### config.mk
export PLATFORM = asap7
export DESIGN_NAME = serial_word_rx
export DESIGN_NICKNAME = d
export VERILOG_FILES = /design/src/rtl/serial_word_rx.sv
export SDC_FILE = /design/constraint.sdc
export NUM_CORES = 1
export LEC_CHECK = 0
export ABC_AREA = 1
export BUFFER_PORTS_ARGS = -buffer_cell BUFx2_ASAP7_75t_R
export CORE_ASPECT_RATIO = 2
export CORE_MARGIN = 1.5
export CORE_UTILIZATION = 45
export CORNER = TC
export CTS_CLUSTER_SIZE = 20
export DETAILED_ROUTE_END_ITERATION = 7
export PLACE_DENSITY = 0.67
export SLEW_MARGIN = 20
export SYNTH_ARGS = -nofsm -noshare
export SYNTH_HDL_FRONTEND = slang
export SYNTH_SLANG_ARGS = --single-unit
### constraint.sdc
# times in ps, capacitances in fF
create_clock -name CLK -period 270 [get_ports CLK]
set_clock_uncertainty 20 [all_clocks]
set_input_delay 40.5 -clock CLK [delete_from_list [all_inputs] [get_ports CLK]]
set_output_delay 40.5 -clock CLK [all_outputs]
set_load 5 [all_outputs]
### src/rtl/serial_word_rx.sv
// Serial-to-parallel word receiver: LSB-first bit stream with start marker in,
// WIDTH-bit word with valid/ready out. Define SERIAL_WORD_RX_PARITY_EN for the even-parity build.
module serial_word_rx #(
  parameter int WIDTH = 8
) (
  input  logic             CLK,
  input  logic             ASYNCRESETN,
  input  logic             I,
  input  logic             I_valid,
  input  logic             I_start,
  output logic             I_ready,
  output logic [WIDTH-1:0] O,
  output logic             O_valid,
  input  logic             O_ready,
  output logic             O_ferr,
  output logic             O_perr
);

  localparam int CNT_W = $clog2(WIDTH + 1);

  localparam logic [1:0] ST_IDLE   = 2'd0;
  localparam logic [1:0] ST_SHIFT  = 2'd1;
`ifdef SERIAL_WORD_RX_PARITY_EN
  localparam logic [1:0] ST_PARITY = 2'd2;
`endif
  localparam logic [1:0] ST_HOLD   = 2'd3;

  logic [1:0]       state_q, state_d;
  logic [CNT_W-1:0] cnt_q, cnt_d;
  logic [WIDTH-1:0] word_q, word_d;
  logic             ferr_q, ferr_d;
`ifdef SERIAL_WORD_RX_PARITY_EN
  logic             perr_q, perr_d;
`endif
  logic             bit_acc;

  assign I_ready = (state_q != ST_HOLD);
  assign O_valid = (state_q == ST_HOLD);
  assign bit_acc = I_valid && I_ready;
  assign O       = word_q;
  assign O_ferr  = ferr_q;
`ifdef SERIAL_WORD_RX_PARITY_EN
  assign O_perr  = perr_q;
`else
  assign O_perr  = 1'b0;
`endif

  always_comb begin
    // NOTE: every signal written here gets a default first, so no path can leave a latch.
    state_d = state_q;
    cnt_d   = cnt_q;
    word_d  = word_q;
    ferr_d  = 1'b0;
`ifdef SERIAL_WORD_RX_PARITY_EN
    perr_d  = perr_q;
`endif
    case (state_q)
      ST_IDLE: begin
        // Non-start bits arriving between words are dropped silently.
        if (bit_acc && I_start) begin
          word_d    = '0;
          word_d[0] = I;
          cnt_d     = CNT_W'(1);
          state_d   = ST_SHIFT;
`ifdef SERIAL_WORD_RX_PARITY_EN
          perr_d    = 1'b0;
`endif
        end
      end
      ST_SHIFT: begin
        if (bit_acc) begin
          if (I_start) begin
            // Premature start: flag it and restart the word from this bit.
            ferr_d    = 1'b1;
            word_d    = '0;
            word_d[0] = I;
            cnt_d     = CNT_W'(1);
          end else begin
            for (int k = 0; k < WIDTH; k++) begin
              if (cnt_q == CNT_W'(k)) word_d[k] = I;
            end
            cnt_d = cnt_q + CNT_W'(1);
            if (cnt_d == CNT_W'(WIDTH)) begin
`ifdef SERIAL_WORD_RX_PARITY_EN
              state_d = ST_PARITY;
`else
              state_d = ST_HOLD;
`endif
            end
          end
        end
      end
`ifdef SERIAL_WORD_RX_PARITY_EN
      ST_PARITY: begin
        if (bit_acc) begin
          state_d = ST_HOLD;
          if (I_start) begin
            ferr_d = 1'b1;
            perr_d = 1'b1;
          end else begin
            perr_d = (^word_q) ^ I;
          end
        end
      end
`endif
      ST_HOLD: begin
        if (O_ready) begin
          state_d = ST_IDLE;
          cnt_d   = '0;
        end
      end
      default: begin
        state_d = ST_IDLE;
        cnt_d   = '0;
      end
    endcase
  end

  always_ff @(posedge CLK or negedge ASYNCRESETN) begin
    if (!ASYNCRESETN) begin
      state_q <= ST_IDLE;
      cnt_q   <= '0;
      word_q  <= '0;
      ferr_q  <= 1'b0;
`ifdef SERIAL_WORD_RX_PARITY_EN
      perr_q  <= 1'b0;
`endif
    end else begin
      // NOTE: non-blocking assignments so every flop samples the pre-edge values.
      state_q <= state_d;
      cnt_q   <= cnt_d;
      word_q  <= word_d;
      ferr_q  <= ferr_d;
`ifdef SERIAL_WORD_RX_PARITY_EN
      perr_q  <= perr_d;
`endif
    end
  end

endmodule

### Word-level counts from Yosys, hierarchy flattened

Cells that the tools add are included.

| storage, ports and cells | value |
|---|---|
| word-level logic and storage cells | 77 |
| flip-flop bits (word level) | 15 |
| bits of input ports | 6 |
| output and inout port bits | 12 |

| cells by class | value |
|---|---|
| $add $sub $neg | 1 |
| multiplexer cells | 26 |
| equality and inequality tests | 24 |
| reductions and logical operators | 15 |

Operators by type and width:

| cell | number |
|---|---|
| 4-bit AND reduction | 8 |
| 8-bit 2-to-1 mux | 3 |
| 3-bit inequality test, second input constant | 8 |
| 4-bit by 3-bit equality test with 1-bit output, second input constant | 4 |
| 4-bit 2-to-1 mux | 4 |
| 8-bit one-hot mux with 2 select lines | 1 |
| 4-bit one-hot mux with 3 select lines | 1 |
| 1-bit 2-to-1 mux | 11 |
| 2-bit 2-to-1 mux | 5 |
| 2-bit inequality test, second input constant | 5 |
| 4-bit by 2-bit equality test with 1-bit output, second input constant | 2 |
| 2-bit one-hot mux with 3 select lines | 1 |
| 5-bit AND reduction | 1 |
| 4-bit by 1-bit adder with 4-bit output, second input constant | 1 |
| 4-bit by 1-bit equality test with 1-bit output, second input constant | 1 |
| 4-bit equality test, second input constant | 1 |
| 4-bit zero test | 1 |
| 3-bit AND reduction | 1 |
| 2-bit by 1-bit equality test with 1-bit output, second input constant | 1 |
| 2-bit equality test, second input constant | 1 |
| 1-bit logical AND | 2 |
| 2-bit zero test | 1 |
| 2-bit by 1-bit inequality test with 1-bit output, second input constant | 1 |
| 2-bit nonzero test | 1 |

### Depth between registers and ports, before layout

Gate-level depths: netlist of run 1.

| depth | value |
|---|---|
| depth in word-level cells | 6 |
| gate-level depth with buffers | 7 |
| mapped depth without buffers | 6 |

### Worst setup path before layout of run 1

No wires, ideal clock.

| timing path | value |
|---|---|
| kind | flip-flop to flip-flop |
| start point | register state_q[0] |
| end point | register word_q[3], in the netlist O[3] |
| setup time | 23.7 ps |
| period minus slack after synthesis | 258.3 ps |
| stages on the path, launching flop included | 6 |
| setup slack | 11.7 ps |
| arrival | 214.6 ps |
| data required time | 226.3 ps |
| path buffers | 0 |
| cell sequence | DFFASRHQNx1 > NOR2x2 > INVx1 > AOI21x1 > OAI21x1 > NAND2x1 |

| on the way | value |
|---|---|
| word-level cells in the longest chain between the ends | 5 |
| elaborated cells between the ends (all ways) | 11 |
| those cells by class | 5 x eq/ne; 1 x mux; 5 x reduce/logical |

Ends and longest elaborated chain:

| item | line | source |
|---|---|---|
| from (decl) | 28 | `logic [1:0] state_q, state_d;` |
| from (signal assigned) | 130 | `state_q <= state_d;` |
| 2-bit inequality test | 37 | `assign I_ready = (state_q != ST_HOLD);` |
| 1-bit logical AND | 39 | `assign bit_acc = I_valid && I_ready;` |
| 1-bit logical AND | 60 | `if (bit_acc && I_start) begin` |
| 2-bit inequality test (no line) | -- |  |
| 4-bit AND reduction (no line) | -- |  |
| to (signal assigned) | 132 | `word_q <= word_d;` |
| to (decl) | 30 | `logic [WIDTH-1:0] word_q, word_d;` |

Parallel ways exist; a longest one is shown, timed or not.
A chain may end at the register's enable or synchronous reset.

### Worst setup path after layout of run 1

| timing path | value |
|---|---|
| start point | register state_q[0] |
| end point | register cnt_q[0] |

| on the way | value |
|---|---|
| word-level cells in the longest chain between the ends | 5 |
| elaborated cells between the ends (all ways) | 11 |
| those cells by class | 6 x eq/ne; 1 x mux; 4 x reduce/logical |

Ends and longest elaborated chain:

| item | line | source |
|---|---|---|
| 2-bit inequality test | 37 |  |
| 1-bit logical AND | 39 |  |
| 1-bit logical AND | 60 |  |
| 2-bit inequality test (no line) | -- |  |
| 3-bit AND reduction (no line) | -- |  |
| to (signal assigned) | 131 | `cnt_q <= cnt_d;` |
| to (decl) | 29 | `logic [CNT_W-1:0] cnt_q, cnt_d;` |

Parallel ways exist; a longest one is shown, timed or not.

==> results of run 1 <==
state kept, by name, indices dropped and copies added, names as in the netlist:
register	flops
O	8
cnt_q	4
state_q	2
O_ferr	1
cell type report:
cell class	count	area, µm²	area share
clock buffer	4	0.292	0.0145
tap	60	1.75	0.0871
multi-input combinational	73	8.43	0.419
inverter	31	1.36	0.0675
tie	16	0.700	0.0348
sequential	15	5.69	0.283
timing repair buffer	25	1.88	0.0936
report_power, final:
| group | switching (µW) | internal [µW] | total, µW |
|---|---|---|---|
| Clock | 21.2 | 15.1 | 36.3 |
| Combinational | 53.5 | 22.5 | 76.0 |
| Sequential | 6.97 | 55.9 | 62.9 |
| Total | 81.7 | 93.5 | 175 |
worst min path at each step:
stage / from / to / cells after the start
floorplan: ASYNCRESETN / O[0] / 0
global placement: ASYNCRESETN / O[5] / 1
detailed placement: ASYNCRESETN / O[7] / 1
CTS: ASYNCRESETN / O[6] / 3
global route: ASYNCRESETN / O[5] / 3
finish: ASYNCRESETN / O[5] / 3
logic make-up after synthesis:
| logic type | Yosys count | share of synthesized area |
|---|---|---|
| compound gates | 33 | 0.246 |
| buf+inv | 34 | 0.105 |
| flops | 15 | 0.358 |
| simple gates | 40 | 0.285 |
| other cells | 2 | 0.00551 |
layout by cell type (no fill, tap or decap):
cell type    instances
INVx1               31
BUFx2               25
OAI21x1             24
NAND2x1             21
DFFASRHQNx1         15
TIEHIx1             15
NAND3x1              9
AOI21x1              6
NOR2x2               4
BUFx3                4
NOR2x1               3
NAND2x2              2
AO21x1               2
AND4x1               1
AO31x2               1
TIELOx1              1
repair_timing:
item / CTS / global route
hold buffers: 5 / 0
setup buffers: 0 / 0
setup endpoints to repair: 0 / 0
resized for setup: 0 / 0
endpoints found under the hold margin: 17 / 0
through the flow:
step	cells	total power, µW
2_1_floorplan	138	125
3_3_place_gp	215	139
3_5_place_dp	215	140
4_1_cts	224	177
5_1_grt	224	183
6_report	224	175
worst register-to-register path: cells and delay by family (launching register included):
family	cells	stage delay, ps
AOI/OAI and AO/OA	2	46
and+or+nand+nor	2	55
buffers and inverters	1	30
DFF	1	88
synth_stat cells:
cell type     n
NOR2x2        4
AO31x2        1
NAND3x1       9
BUFx3         1
NOR2x1        3
BUFx6f        1
NAND2x1      21
NAND2x2       2
TIEHIx1       1
INVx1        31
BUFx2         1
DFFASRHQNx1  15
AOI21x1       6
OAI21x1      24
AO21x1        2
AND4x1        1
TIELOx1       1
layer usage:
metal  routed length, µm  vias to the layer above  part of all wire  track usage
M7                     0                        -                 0            0
M6                     0                        0                 0            0
M5                    15                        0             0.053       0.0200
M4                    11                       16             0.039       0.0114
M3                   170                       37              0.60        0.118
M2                    83                      609              0.30       0.0783
M1                     -                      444                 -            -
==> impl_metrics.yaml, run 1 <==
routing:
  vias_per_cell: 4.94
  drc: 0
  vias: 1106
  drtAntennaViolNets: 0
  dr.pass1.iters: 2
  wl_um: 281
  wl_per_cell_um: 1.25
  dr.first_iter.drc_count: 3
yosys:
  yosysSeqAreaShare: 0.358
  ys_ff_latch: 15
  synth_area_um2: 15.9
  yosys.area.top_type: "DFFASRHQNx1"
  yosys_warnings: 1
  ys_types: 17
  synth_area_per_cell_um2: 0.128
  synthTopCellsByArea: "DFFASRHQNx1 36%, OAI21x1 18%, NAND2x1 12%, NAND3x1 9.1%, INVx1 8.5%"
  syn_inst: 124
  synth_top_area_frac: 0.358
power_and_ir_drop:
  p_leak_uw: 0.0125
  p_per_area_mw_per_mm2: 8720
  ir_drop_mv: 2.65
cells_and_area:
  layout-drive-gt1-share: 0.220
  fin_area_um2: 20.1
  n_antenna_cell: 0
  nNetsFinal: 171
  fin_util: 0.597
  area_growth_pct: 26.7
  nFillCells: 190
timing:
  whs_ps: 9.29
  fin_ws_ps: 14.0
  worst_pin_slew_ps: 89.6
  min_period_ps: 256
  relSlewSlack: 0.720
  setup_violations: 0
  max_freq_mhz: 3910
  rsz0062_at_grt: "no"
  tns_ps: 0
  hold_violations: 0
  drv_slew: 0
  post-route-period-util: 0.948
setup_path:
  worstPathRequired_ps: 276
  slowest_stage: "DFFASRHQNx1"
  r2r_slack_ps: 14
  cpPeakStageDelay_ps: 88
  r2r-start: "state_q[0]"
  start_kind: "register"
  endpoint_kind: "register"
  cp_top_family: "flip-flops"
  worst-path-max-fanout: 10
  cp_cell_sequence: "INVx1, OAI21x1, NOR2x2, OAI21x1, NAND2x1"
  critPathArrivalTime_ps: 262
  worstSetupPathType: "reg -> reg"
  r2r_end: "cnt_q[0]"
  crit_top_cell: "OAI21x1"
  crit_start: "state_q[0]"
  r2r_cells: 5
  critPathBufInv: 1
  crit_cells: 5
  endpoint: "cnt_q[0]"
placed_design:
  placed_cell_area_um2: 19.4
  gp_congestion: 0.517
  io_buffers: 16
  dpl_worst_slack_ps: 15.5
  hpwlAfterDp_um: 240
global_route:
  grt_pass1_vias: 1161
  grt_max_degree: 16
  grt.overflow.total: 0
  grt_first_pass_wirelength_um: 497
  grt_usage: 0.0478
clock_tree:
  clk_pin_slew_worst_paths_ps: 28
  clk_latency_ps: 43
  h-tree-depth: 1
  cts_tree: "built"
  cts.sinks: 15
  max-clock-path-buffers: 2
  cts_buffers: 3
  cts_root_buf: "BUFx2"
die:
  die_w_um: 7.20
  coreArea_um2: 33.7
  start_util: 0.471
  dieArea_um2: 82.0
  core.rowCount: 30
  ios: 18
  dieHeight_um: 11.4
run:
  maxCapViolCount: 0
min_path:
  min_path_type: "in -> async"
status:
  status: "finished clean"
Note: power is estimated with default switching activity, not from simulation.
==> run 2, diff against run 1 <==
CELL_PAD_IN_SITES_DETAIL_PLACEMENT = 1   (was default)
CELL_PAD_IN_SITES_GLOBAL_PLACEMENT = 1   (was default)
CORE_UTILIZATION = 44   (was 45)
PLACE_DENSITY = default   (was 0.67)
PLACE_DENSITY_LB_ADDON = 0.1   (was default)
==> run 2 against run 1 <==
Clock-buffer cell count unchanged. Worst hold slack worse by 0.76 ps. Largest power group unchanged. Wire length up 9.3%. Via count down 2.3%. Setup slack worse by 2.3 ps. Sequential power about the same.
==> impl_metrics.yaml, run 2 (synthesis gave the netlist of run 1 again) <==
placed_design:
  placed_cells: 217
  dpl_worst_slack_ps: 12.7
  io_buffers: 16
  gp_congestion: 0.531
  hpwlAfterDp_um: 266
clock_tree:
  clk_latency_ps: 44
  hold_buffers: 5
  cts_resized: 0
  cts_tree: "built"
  cts_buffers: 3
  cts_root_buf: "BUFx2"
  max-clock-path-buffers: 2
  cts.sinks: 15
  h-tree-depth: 1
  clk_pin_slew_worst_paths_ps: 27
  cts_setup_buffers: 0
routing:
  drc: 0
  dr.pass1.iters: 2
  vias: 1081
  wl_um: 307
  wl_per_cell_um: 1.36
  drtAntennaViolNets: 0
  dr.first_iter.drc_count: 29
  vias_per_cell: 4.78
cells_and_area:
  n_antenna_cell: 0
  multi_input_area_um2: 8.43
  seq_area_um2: 5.69
  nNetsFinal: 171
  largest_register_ffs: 8
  layout-drive-gt1-share: 0.220
  fin_cells: 226
  mostFrequentLayoutCells: "31 x INVx1, 25 x BUFx2, 24 x OAI21x1"
  layout_commonest_cell: "INVx1"
  nFillCells: 291
  area_growth_pct: 27.0
die:
  core.rowCount: 31
  start_util: 0.450
  coreArea_um2: 35.3
  dieHeight_um: 11.5
  die_w_um: 7.25
  dieArea_um2: 83.2
  ios: 18
run:
  maxCapViolCount: 0
power_and_ir_drop:
  ir_drop_mv: 2.45
  p_per_area_mw_per_mm2: 8720
  p_leak_uw: 0.0125
  power_uw: 176
timing:
  setup_violations: 0
  relSlewSlack: 0.715
  hold_violations: 0
  rsz0062_at_grt: "no"
  max_freq_mhz: 3870
  worst_pin_slew_ps: 91.3
  post-route-period-util: 0.956
  min_period_ps: 258
  drv_slew: 0
  tns_ps: 0
  fin_ws_ps: 11.8
setup_path:
  start_kind: "register"
  worstPathRequired_ps: 277
  crit_start: "state_q[0]"
  r2r_end: "cnt_q[0]"
  r2r_slack_ps: 12
  endpoint_kind: "register"
  critPathArrivalTime_ps: 265
  worstSetupPathType: "reg -> reg"
  r2r_cells: 5
  worst-path-max-fanout: 10
  r2r-start: "state_q[0]"
global_route:
  grt_first_pass_wirelength_um: 525
  grt_max_degree: 16
  grt.overflow.total: 0
  grt_usage: 0.0500
  grt_pass1_vias: 1165
min_path:
  min_path_type: "in -> async"
status:
  status: "finished clean"
run 2: cell type report:
class	instances	area share
inverter	31	0.0673
sequential	15	0.282
tap	62	0.0897
timing repair buffer	25	0.0933
clock buffer	4	0.0145
tie	16	0.0347
multi-input combinational	73	0.418
run 2: critical path, cell delays in order (launching register included):
cell	delay, ps
DFFASRHQNx1	90
INVx1	31
OAI21x1	22
NOR2x2	38
OAI21x1	21
NAND2x1	16
run 2: metal layers:
metal / routed length [µm] / vias up / track usage / part of all wire
M5: 12 / 0 / 0.0187 / 0.039
M1: - / 444 / - / -
M6: 0 / 0 / 0 / 0
M4: 15 / 16 / 0.0129 / 0.049
M3: 185 / 35 / 0.126 / 0.60
M7: 0 / - / 0 / 0
M2: 93 / 586 / 0.0786 / 0.30
run 2: report_power, final:
part           internal [µW]  total, µW  switching, µW
clock                   15.1       36.4           21.4
combinational           22.5       76.2           53.6
sequential              55.9       63.1           7.15
total                   93.5        176           82.1
run 2: through the flow:
stage	instance area [µm²]	utilization	hold WS, ps
floorplan	16.5	-	-0.663
global placement	19.5	0.553	30.9
detailed placement	19.5	0.553	30.6
CTS	20.1	0.572	8.22
global route	20.1	0.572	9.57
finish	20.1	0.572	8.52
run 2: how the worst max path moves through the flow:
stage               end  slack (ps)  cells after the start
3_5_place_dp   cnt_q[0]          13                      5
5_1_grt        cnt_q[0]           2                      5
2_1_floorplan      O[3]          12                      5
4_1_cts        cnt_q[0]          11                      5
6_report       cnt_q[0]          12                      5
3_3_place_gp   cnt_q[0]          22                      5
